<file path="src/rtl/stac_tap_pkg.sv">
// stac_tap_pkg: shared types and constants for the STAC TAP driver
package stac_tap_pkg;
  localparam int IR_LEN_DEF = 8;
  localparam int DR_MAX_DEF = 33;
  localparam int LEN_W_DEF = 6;
  localparam int TLR_CYCLES_DEF = 5;
  localparam logic [7:0] IR_SEL_TDRRW = 8'h1A;
  localparam logic [7:0] IR_SEL_TDRR = 8'h1B;
  localparam logic [32:0] TDRR_CAPTURE = 33'hCA;
  typedef enum logic [3:0] {
    TLR, RTI_ENTRY, IDLE, SEL_DR, SEL_IR, CAPTURE, SHIFT_ENTRY, SHIFT, EXIT1, UPDATE
  } tap_state_e;
  function automatic logic tms_of(input tap_state_e s, input logic last);
    return (s inside {TLR, SEL_DR, SEL_IR, EXIT1}) || (s == SHIFT && last);
  endfunction
endpackage

</file>
<file path="src/rtl/stac_tap_shifter.sv">
// stac_tap_shifter: parallel-load WSI source and indexed WSO capture register
module stac_tap_shifter
  import stac_tap_pkg::*;
#(
  parameter int W = DR_MAX_DEF,
  parameter int IW = LEN_W_DEF
) (
  input  logic          clk,
  input  logic          rst_n,
  input  logic          load,
  input  logic [W-1:0]  load_data,
  input  logic          cap_en,
  input  logic [IW-1:0] cap_idx,
  input  logic          wso,
  input  logic [IW-1:0] out_idx,
  output logic          out_bit,
  output logic [W-1:0]  cap
);
  logic [W-1:0] data_q;
  assign out_bit = data_q[out_idx];
  // latch shift-in data on command acceptance; capture WSO bits by index, cleared on load
  always_ff @(posedge clk or negedge rst_n)
    if (!rst_n) begin
      data_q <= '0;
      cap <= '0;
    end else if (load) begin
      data_q <= load_data;
      cap <= '0;
    end else if (cap_en) cap[cap_idx] <= wso;
endmodule

</file>
<file path="src/rtl/stac_tap_driver.sv">
// stac_tap_driver: turns word-level IR/DR scan commands into TMS/WSI streams and collects WSO
module stac_tap_driver
  import stac_tap_pkg::*;
#(
  parameter int IR_LEN = IR_LEN_DEF,
  parameter int DR_MAX = DR_MAX_DEF,
  parameter int LEN_W = LEN_W_DEF,
  parameter int TLR_CYCLES = TLR_CYCLES_DEF
) (
  input  logic              TCLK,
  input  logic              TRESETN,
  input  logic              cmd_valid,
  output logic              cmd_ready,
  input  logic              cmd_is_ir,
  input  logic [LEN_W-1:0]  cmd_len,
  input  logic [DR_MAX-1:0] cmd_data,
  input  logic              tap_reset_req,
  output logic              rsp_valid,
  output logic [DR_MAX-1:0] rsp_data,
  output logic              busy,
  output logic              TMS,
  output logic              WSI,
  input  logic              WSO
);
  tap_state_e state_q, state_d;
  logic [LEN_W-1:0] cnt_q, cnt_d, len_q, len_eff, out_idx, cap_idx;
  logic ir_q, idle_q, accept, out_bit, tms_d, wsi_d, rsp_valid_d;
  assign cmd_ready = idle_q & ~tap_reset_req;
  assign accept = cmd_valid & cmd_ready;
  assign len_eff = cmd_is_ir ? LEN_W'(IR_LEN) : (cmd_len > LEN_W'(DR_MAX) ? LEN_W'(DR_MAX) : cmd_len);
  assign out_idx = len_q - cnt_d - LEN_W'(1);
  assign cap_idx = len_q - cnt_q - LEN_W'(1);
  // state and bit/cycle counter register
  always_ff @(posedge TCLK or negedge TRESETN)
    if (!TRESETN) begin
      state_q <= TLR;
      cnt_q <= '0;
    end else begin
      state_q <= state_d;
      cnt_q <= cnt_d;
    end
  // next-state: TLR walk, command dispatch, TAP path and shift countdown
  always_comb begin
    state_d = state_q;
    cnt_d = cnt_q;
    case (state_q)
      TLR: begin
        state_d = (cnt_q == LEN_W'(TLR_CYCLES - 1)) ? RTI_ENTRY : TLR;
        cnt_d = cnt_q + LEN_W'(1);
      end
      RTI_ENTRY: state_d = IDLE;
      IDLE:
        if (tap_reset_req) begin
          state_d = TLR;
          cnt_d = '0;
        end else if (accept && len_eff != '0) state_d = SEL_DR;
      SEL_DR: state_d = ir_q ? SEL_IR : CAPTURE;
      SEL_IR: state_d = CAPTURE;
      CAPTURE: state_d = SHIFT_ENTRY;
      SHIFT_ENTRY: begin
        state_d = SHIFT;
        cnt_d = len_q - LEN_W'(1);
      end
      SHIFT:
        if (cnt_q == '0) state_d = EXIT1;
        else cnt_d = cnt_q - LEN_W'(1);
      EXIT1: state_d = UPDATE;
      UPDATE: state_d = IDLE;
      default: state_d = TLR;
    endcase
  end
  // output decode from the upcoming state so the pins are registered alongside it
  always_comb begin
    tms_d = tms_of(state_d, cnt_d == '0);
    wsi_d = (state_d == SHIFT) && out_bit;
    rsp_valid_d = (state_q == UPDATE) || (accept && len_eff == '0);
  end
  // registered pins and status flags
  always_ff @(posedge TCLK or negedge TRESETN)
    if (!TRESETN) begin
      TMS <= 1'b1;
      WSI <= 1'b0;
      rsp_valid <= 1'b0;
      busy <= 1'b1;
      idle_q <= 1'b0;
    end else begin
      TMS <= tms_d;
      WSI <= wsi_d;
      rsp_valid <= rsp_valid_d;
      busy <= state_d != IDLE;
      idle_q <= state_d == IDLE;
    end
  // latch command kind and effective length on acceptance
  always_ff @(posedge TCLK or negedge TRESETN)
    if (!TRESETN) begin
      ir_q <= 1'b0;
      len_q <= '0;
    end else if (accept) begin
      ir_q <= cmd_is_ir;
      len_q <= len_eff;
    end
  stac_tap_shifter #(.W(DR_MAX), .IW(LEN_W)) u_shifter (
    .clk(TCLK),
    .rst_n(TRESETN),
    .load(accept),
    .load_data(cmd_data),
    .cap_en(state_q == SHIFT),
    .cap_idx(cap_idx),
    .wso(WSO),
    .out_idx(out_idx),
    .out_bit(out_bit),
    .cap(rsp_data)
  );
endmodule

</file>
<file path="config.mk">
export PLATFORM = asap7
export DESIGN_NAME = stac_tap_driver
export DESIGN_NICKNAME = d
export VERILOG_FILES = /design/src/rtl/stac_tap_pkg.sv /design/src/rtl/stac_tap_shifter.sv /design/src/rtl/stac_tap_driver.sv
export SDC_FILE = /design/constraint.sdc
export NUM_CORES = 1
export LEC_CHECK = 0
export BUFFER_PORTS_ARGS = -buffer_cell BUFx2_ASAP7_75t_R
export CAP_MARGIN = 10
export CORE_UTILIZATION = 43
export CORNER = BC
export DETAILED_ROUTE_END_ITERATION = 10
export PLACE_DENSITY = 0.64
export SYNTH_ARGS = -nofsm -noshare
export SYNTH_HDL_FRONTEND = slang
export SYNTH_SLANG_ARGS = --single-unit
</file>
<file path="constraint.sdc">
# times in ps, capacitances in fF
create_clock -name TCLK -period 390 [get_ports TCLK]
set_input_delay 0 -clock TCLK [delete_from_list [all_inputs] [get_ports TCLK]]
set_output_delay 0 -clock TCLK [all_outputs]
set_load 1 [all_outputs]
</file>
==> run metrics, run 1 <==
TritonCTS buffer count=9; Routed Antenna Nets=0; Fin. Hold Viols=0; period utilisation layout=100%; Std-Cell Rows=52; vias in the first global route=about 6700; Synth Register Bits=88; Area Growth Syn to Fin=28.8%; H-tree levels=3; clock slew at reported path FFs=between 15 and 20 ps; crit path launch=state_q[2]; Fmax=2550 MHz; GRT Resource Usage Total=a little under a tenth; Pre-Repair DR Iteration Count=4; Setup Total Neg Slack=-1.73 ps; Tmin final=roughly 390 ps; Die W=around 16 µm; Worst Path Required=roughly 430 ps; Final Max Slew Viols=0; Crit Path Max Fanout=11; status=complete, but fails checks; first-pass GRT wire length=approximately 3100 µm; post-place instance area=between 90 and 100 µm²; vias per cell=approximately 6.6; CP Capture Type=register; routability cong.=0.589; ys async rst share=100%; failing checks=negative setup slack; Final Worst Setup Slack=-1.73 ps; final setup vio count=1; DPL Wire Length=1390 µm; kind of critical path=register to register; drt drc=0; GR Util M3=19.3%; Fillers=1015; final wirelength=between 1500 and 2000 µm; RSZ-0062 raised after global routing=yes; Global Route M4 Usage=approximately 2.2%; Critical Path Max Stage Delay=roughly 60 ps; worst hold path type=primary input to register; grt peak-use layer=M2; area of the multi-input gates=between 40 and 50 µm²; Worst Setup EP=WSI; Clk Tree Root Cell=BUFx4; io pins=83; R2R cell count=16; Synth cell types=between 40 and 50; Post-Synthesis Cells=about 660; end of the worst register-to-register path=WSI; CTS tree=built; largest net degree at the start of global routing=63; total clock sinks=between 80 and 90; Startpoint Class=register; Cell Count, Final, Fillers Out=about 1100; Seq/Total Area, Yosys=between 30% and 40%; Clock Latency Late Sink=49 ps; reg2reg start=state_q[2]; Storage cell area=~33 µm²; CP Data Arrival Time=between 400 and 500 ps; grt ovf=0; Initial Util=a little over two fifths; Routed WL per cell=roughly 1.8 µm; PortBufs=between 80 and 90; via count=a little over 7000; ant diodes=0; Synth Cell Area=86.1 µm²; Chip Height=around 16 µm; CTS max path bufs=2; Placed Cells=approximately 920; critical path cell sequence=BUFx3 -> NOR2x1 -> OAI21x1 -> AO222x2 -> NOR2x2 -> FAx1 -> BUFx8 -> BUFx4f -> NAND2x1 -> OA211x2 -> AOI221x1 -> OA211x2 -> AO221x1 -> OA211x2 -> AOI211x1 -> OA21x2; setup slack, reg-to-reg=-2 ps; fin area=approximately 110 µm²; CP most frequent cell=OA211x2; relative slew slack=around 44%; Core ar.=198 µm²; Die ar.=about 260 µm²; Slew @ Worst Pin=178 ps; MaxCap Viol Count=0; Crit-path slowest cell=DFFASRHQNx1; YS warnings=1; hold depth=5; Final #Nets=~1000; ys flop type=DFFASRHQNx1; GR Layer Usage M2=roughly a fifth; Detailed Route Iter0 Violations=170; Avg Cell Area, Syn=between 0.1 and 0.15 µm²; clock skew=3.36 ps; share of cells above drive strength 1=39.2%
[routing by layer]
layer | part of all wire, % | up-vias | routed length [µm]
M5 | 2.2 | 0 | 43
M7 | 0 | - | 0
M1 | - | 2782 | -
M6 | 0 | 0 | 0
M3 | 52 | 367 | 1010
M2 | 38 | 3940 | 738
M4 | 7.6 | 60 | 148
[cell families after synthesis]
kind of cell	after synthesis	synth area share [%]
buffers and inverters	145	9.64
xor gates and xnor gates	19	3.56
adders and majority gates	7	1.58
other	1	0.0508
AOI/OAI and AO/OA	172	22.6
and+or+nand+nor	225	23.8
DFF	88	38.8
[sequential cells by signal (all words and copies together), names as in the netlist, 4 cells and up]
signal	flops
len_q	6
cnt_q	6
u_shifter.cap	33
state_q	4
u_shifter.data_q	33
[metrics by stage]
| stage | utilization [%] | worst slack, ps | hold WS (ps) |
|---|---|---|---|
| after floorplan | - | -43.3 | -25.8 |
| after global placement | 49.7 | -1.27 | 14.7 |
| after detailed placement | 49.7 | -4.22 | 14.8 |
| after CTS | 55.9 | 0.303 | 0.112 |
| after global routing | 56.0 | -11.6 | 1.33 |
| final | 56.0 | -1.73 | 2.70 |
[synth_stat cells, types with 3 or more instances]
library cell	number	area (µm²)
OAI21x1	22	2.57
AOI221x1	8	1.63
OR3x1	40	3.50
BUFx3	5	0.437
AO21x1	69	6.04
AO32x1	4	0.467
AND5x1	3	0.350
NOR2x1	29	2.54
DFFASRHQNx1	88	33.4
AO221x1	5	0.729
AOI22x1	7	1.02
XNOR2x2	13	2.08
OR5x1	3	0.350
OA21x2	17	1.74
INVx1	92	4.02
AND4x1	15	1.53
OR4x1	8	0.816
AND3x1	68	5.95
OR2x2	9	0.787
AOI21x1	3	0.350
AND2x2	9	0.787
BUFx6f	4	0.583
FAx1	6	1.22
OR3x2	3	0.306
XOR2x2	5	0.802
OA211x2	29	3.38
BUFx2	42	3.06
NAND2x1	34	2.97
[layout make-up]
| type | count | share of cell area [%] |
|---|---|---|
| multi-input combinational | 423 | 40.1 |
| sequential | 88 | 30.1 |
| timing repair buffer | 264 | 18.1 |
| inverter | 94 | 3.84 |
| tie | 88 | 3.47 |
| tap | 104 | 2.74 |
| clock buffer | 13 | 1.38 |
| clock inverter | 3 | 0.237 |
[how the worst min path moves through the flow]
stage / from / end
finish: cmd_is_ir / ir_q
global route: cmd_is_ir / ir_q
CTS: WSO / u_shifter.cap[20]
detailed placement: cmd_data[24] / u_shifter.data_q[24]
global placement: cmd_data[8] / u_shifter.data_q[8]
floorplan: TRESETN / TMS
[repair_timing]
item / CTS / global route
endpoints found under the hold margin: 88 / 0
gates resized for setup: 3 / 1
gates cloned: 0 / 0
setup buffers: 2 / 2
hold buffers: 141 / 0
setup endpoints to repair: 1 / 11
pin swaps: 3 / 2
[critical path, delay by kind of cell, from the launching register on]
family	cells	cell delay, ps
AO/OA/AOI/OAI	9	185
adder cells (fa/ha/maj)	1	34
buffers and inverters	3	67
flip-flops	1	59
AND/OR/NAND/NOR	3	30
[cell usage in the layout (no fill, tap or decap), drive strengths merged, types with 2 or more instances in the layout]
cell type and count:
TIEHI 88, AO21 69, AND4 16, OR3 43
INV 97, OR5 3, AOI221 8, DFFASRHQN 88
AND5 3, OR2 9, AOI21 3, XNOR2 14
XOR2 5, OAI21 22, AO32 4, AOI22 7
NAND2 35, BUF 277, AO221 5, AO31 2
AOI211 2, NOR2 29, OA21 17, AND3 69
AND2 9, OR4 8, FA 6, AO222 2
OA211 29
Power of run 1 is left out: the tool's default activity adds up to more than one toggle a clock period on the data nets, which glitch-free logic cannot reach.
==> inputs of run 2 (changes only) <==
--- a/config.mk
+++ b/config.mk
@@ -7,10 +7,10 @@
 export LEC_CHECK = 0
 export BUFFER_PORTS_ARGS = -buffer_cell BUFx2_ASAP7_75t_R
 export CAP_MARGIN = 10
-export CORE_UTILIZATION = 43
+export CORE_UTILIZATION = 54
 export CORNER = BC
 export DETAILED_ROUTE_END_ITERATION = 10
-export PLACE_DENSITY = 0.64
+export PLACE_DENSITY = 0.77
 export SYNTH_ARGS = -nofsm -noshare
 export SYNTH_HDL_FRONTEND = slang
 export SYNTH_SLANG_ARGS = --single-unit
==> run metrics, run 2 (synthesis results as in run 1) <==
Pre-Repair DR Iteration Count=4; Std-Cell Rows=46; Fmax=~2600 MHz; Final Max Slew Viols=0; final setup vio count=0; CTS tree=built; Routed Antenna Nets=0; period utilisation layout=99.9%; CP Data Arrival Time=about 430 ps; critical path cell sequence=BUFx3 -> INVx1 -> AND4x2 -> AO22x1 -> NOR2x2 -> FAx1 -> BUFx3 -> BUFx6f -> OR2x2 -> OA21x2 -> AND3x1 -> OR3x1 -> OA211x2 -> AO221x1 -> OA211x2 -> AOI211x1 -> OA21x2; Clk Tree Root Cell=BUFx4; largest registers=u_shifter.cap: 33 flops, u_shifter.data_q: 33 flops; Startpoint Class=register; CTS max path bufs=2; R2R cell count=17; Fin. Hold Viols=0; total clock sinks=between 80 and 90; Crit-path slowest cell=DFFASRHQNx1; io pins=between 80 and 90; Routed WL per cell=about 1.9 µm; wire length on M2=660 µm; final wirelength=roughly 2000 µm; Crit Path Max Fanout=7; Critical Path Max Stage Delay=about 56 ps; Initial Util=between 50% and 60%; area of the multi-input gates=about 44 µm²; CP Capture Type=register; Area Growth Syn to Fin=30.6%; clock skew=between 3 and 4 ps; Chip Height=between 10 and 15 µm; CTS resizes=0; vias per cell=around 7; M3 WL=around 1100 µm; clock slew at reported path FFs=slightly below 20 ps; worst hold margin=2.50 ps; Clock Latency Late Sink=around 50 ps; kind of critical path=register to register; Worst Path Required=around 430 ps; RSZ-0062 raised after global routing=yes; MaxCap Viol Count=0; M4 WL post-DR=~230 µm; Crit path depth=17; ant diodes=0; cell family with most CP delay=compound AO/OA/AOI/OAI gates; commonest non-fill, non-tap cells in the layout=BUFx2, INVx1, DFFASRHQNx1, TIEHIx1, AO21x1; Core ar.=around 160 µm²; status=complete, no violations; vias in the first global route=~7000; H-tree levels=3; largest net degree at the start of global routing=63; Die ar.=~210 µm²; Detailed Route Iter0 Violations=between 150 and 200; Storage cell area=33.4 µm²; via count=7558; routability cong.=between 0.5 and 0.6; Final #Nets=between 1000 and 1500; TritonCTS buffer count=9; share of cells above drive strength 1=about 40%; relative slew slack=a little under two fifths; DPL Wire Length=between 1000 and 1500 µm; critical path buffer and inverter count=4; most common cell after layout, fill and taps aside=BUFx2; setup slack, reg-to-reg=between 0.3 and 0.4 ps; Slew @ Worst Pin=198 ps; first-pass GRT wire length=approximately 3300 µm; grt ovf=0; PortBufs=between 80 and 90; Die W=14.6 µm; Fillers=742; drt drc=0; worst hold path type=primary input to async pin; Tmin final=around 390 ps; DR top layer=M5; GRT Resource Usage Total=between 10% and 20%
-- run 2: cell count changes in the layout (fill, tap and decap cells not counted) --
cell	previous run	this run
BUFx3	37	54
BUFx6f	1	6
BUFx4f	2	0
BUFx12	2	1
BUFx2	225	224
BUFx8	1	0
CKINVDCx5p33	0	1
INVx1	89	90
INVx2	3	2
INVx4	1	2
-- run 2: what timing repair did --
action	4_1_cts	5_1_grt
endpoints found under the hold margin	87	0
setup buffers	4	6
hold buffers	141	0
setup endpoints to repair	1	14
pin swaps	3	6
-- run 2: worst paths after layout --
path / startpoint / endpoint
max: state_q[1] / WSI
min: TRESETN / u_shifter.cap[17]
max reg2reg: state_q[1] / WSI
min reg2reg: u_shifter.cap[30] / u_shifter.cap[30]
max in group asynchronous: TRESETN / busy
min in group TCLK: cmd_len[5] / len_q[0]
-- run 2: through the flow --
stage | util [%] | std cells | area [µm²] | setup TNS, ps | worst slack, ps
after floorplan | - | 744 | 90.1 | -43.3 | -43.3
after global placement | 63.5 | 917 | 99.3 | -11.8 | -11.8
after detailed placement | 63.5 | 917 | 99.3 | -17.2 | -17.2
after CTS | 71.5 | 1078 | 112 | 0 | 0.258
after global routing | 71.9 | 1084 | 112 | -8.23 | -8.23
final | 71.9 | 1084 | 112 | 0 | 0.365
-- run 2: worst min-delay path, delay by kind of cell --
kind,cells,cell delay (ps)
buf+inv,3,80
-- run 2: cell type report --
| class | count | share of cell area [%] |
|---|---|---|
| Tie cell | 88 | 3.43 |
| Inverter | 94 | 3.78 |
| Tap cell | 92 | 2.39 |
| Sequential cell | 88 | 29.7 |
| Multi-Input combinational cell | 423 | 39.6 |
| Clock buffer | 11 | 1.09 |
| Clock inverter | 5 | 0.597 |
| Timing Repair Buffer | 283 | 19.4 |
-- run 2: layer usage --
layer | global-route usage, % | vias to the layer above
M6 | 0 | 0
M7 | 0 | -
M4 | 3.11 | 73
M1 | - | 2821
M3 | 26.1 | 580
M5 | 2.31 | 0
M2 | 24.8 | 4084
Power of run 2 is left out for the same reason.
==> inputs of run 3 (changes only) <==
--- a/config.mk
+++ b/config.mk
@@ -11,6 +11,7 @@
 export CORNER = BC
 export DETAILED_ROUTE_END_ITERATION = 10
 export PLACE_DENSITY = 0.77
+export REMOVE_ABC_BUFFERS = 1
 export SYNTH_ARGS = -nofsm -noshare
 export SYNTH_HDL_FRONTEND = slang
 export SYNTH_SLANG_ARGS = --single-unit
==> run metrics, run 3 (synthesis results as in run 1) <==
Clk Tree Root Cell=BUFx4; Std-Cell Rows=46; Area Growth Syn to Fin=29.6%; Routed Antenna Nets=0; most common cell after layout, fill and taps aside=BUFx2; CTS max path bufs=2; total clock sinks=88; Die W=around 15 µm; Detailed Route Iter0 Violations=~230; Tmin final=between 300 and 400 ps; final wirelength=2010 µm; Routed WL per cell=between 1.5 and 2 µm; share of cells above drive strength 1=roughly two fifths; CP Capture Type=register; clock slew at reported path FFs=~19 ps; Startpoint Class=register; largest registers=u_shifter.cap: 33 flops, u_shifter.data_q: 33 flops; first-pass GRT wire length=about 3200 µm; Finished Core Util=71.4%; Core ar.=156 µm²; Worst Path Required=around 430 ps; largest net degree at the start of global routing=63; io pins=83; final setup vio count=1; via count=around 7400; Chip Height=~15 µm; Fillers=slightly below 800; kind of critical path=register to register; H-tree levels=3; M3 WL=about 1000 µm; Die ar.=about 210 µm²; Crit Path Max Fanout=7; drt drc=0; PortBufs=82; GRT Resource Usage Total=between 10% and 20%; relative slew slack=a little under half; MaxCap Viol Count=0; DPL Wire Length=~1300 µm; vias in the first global route=6765; CP Data Arrival Time=432 ps; grt ovf=0; RSZ-0062 raised after global routing=yes; wire length on M2=approximately 680 µm; routability cong.=around 0.60; Clock Latency Late Sink=a little under 50 ps; commonest non-fill, non-tap cells in the layout=BUFx2, INVx1, DFFASRHQNx1, TIEHIx1; Slew @ Worst Pin=169 ps; CTS tree=built; Final Max Slew Viols=0; Pre-Repair DR Iteration Count=6; TritonCTS buffer count=9; ant diodes=0; worst hold path type=primary input to register; Fin. Hold Viols=0; period utilisation layout=102%; failing checks=negative setup slack; Initial Util=between 50% and 60%; M4 WL post-DR=about 210 µm; vias per cell=between 6 and 7; clock skew=3.20 ps; Fmax=2520 MHz; worst hold margin=3.27 ps; Final #Nets=roughly 1000; Final Worst Setup Slack=-6.55 ps; status=complete, but fails checks
==> run 3: cell types whose count changed in the layout (fill, tap and decap cells not counted), moves of 2 or more <==
| cell | previous run | this run |
|---|---|---|
| BUFx12f | 0 | 2 |
| BUFx3 | 54 | 45 |
| BUFx6f | 6 | 3 |
| INVx1 | 90 | 92 |
| INVx2 | 2 | 0 |
| INVx4 | 2 | 0 |
==> run 3: per-stage QoR <==
step | worst slack [ps] | cell area, µm² | setup TNS (ps) | cells
after CTS | 0.504 | 110 | 0 | 1065
after floorplan | -399 | 85.8 | -664 | 693
final | -6.55 | 112 | -6.55 | 1074
after global routing | -17.7 | 112 | -17.7 | 1074
after detailed placement | 1.17 | 97.9 | 0 | 905
after global placement | 4.46 | 97.9 | 0 | 905
==> run 3: repair_timing <==
action	4_1_cts	5_1_grt
pin swaps	3	5
gates cloned	0	1
setup endpoints to repair	1	23
hold buffers	142	0
hold endpoints to repair	84	0
gates resized for setup	3	3
setup buffers	4	8
==> run 3: metal layers <==
metal	GRT usage, %	part of all wire [%]	up-vias
M1	-	-	2802
M2	25.5	34	3965
M3	24.1	52	551
M4	2.57	11	76
M5	3.63	3.6	0
M6	0	0	0
M7	0	0	-
==> run 3: area by class of cell <==
cell class,instances,area (µm²),area share [%]
well taps,92,2.68,2.41
tie cells,88,3.85,3.45
repair buffers,275,21.3,19.1
clock buffers,12,1.40,1.26
clock inverters,2,0.175,0.157
flip-flops and latches,88,33.4,29.9
multi-input cells,423,44.5,39.9
inverters,94,4.21,3.78
==> run 3: worst paths after layout <==
kind / start / endpoint / slack [ps] / cells past startpoint
worst max-delay path: state_q[1] / WSI / -7 / 17
worst min-delay path: cmd_is_ir / ir_q / 3 / 5
worst max register to register: state_q[1] / WSI / -7 / 17
worst min register to register: u_shifter.cap[15] / u_shifter.cap[15] / 48 / 2
max in group asynchronous: TRESETN / u_shifter.data_q[32] / 320 / 6
min in group asynchronous: TRESETN / u_shifter.data_q[26] / 7 / 6
==> run 3: critical path, stage by stage (launching register included) <==
cell         delay, ps
DFFASRHQNx1         51
BUFx3               18
OA211x2             19
OAI21x1             12
AO222x2             37
NOR2x2              11
FAx1                43
BUFx3               27
BUFx12f             17
BUFx3               13
NAND2x1              7
OA211x2             21
AO221x1             20
NOR2x1               8
AO32x1              23
OA211x2             23
AOI211x1            11
OA21x2              17
Power of run 3 is left out for the same reason.
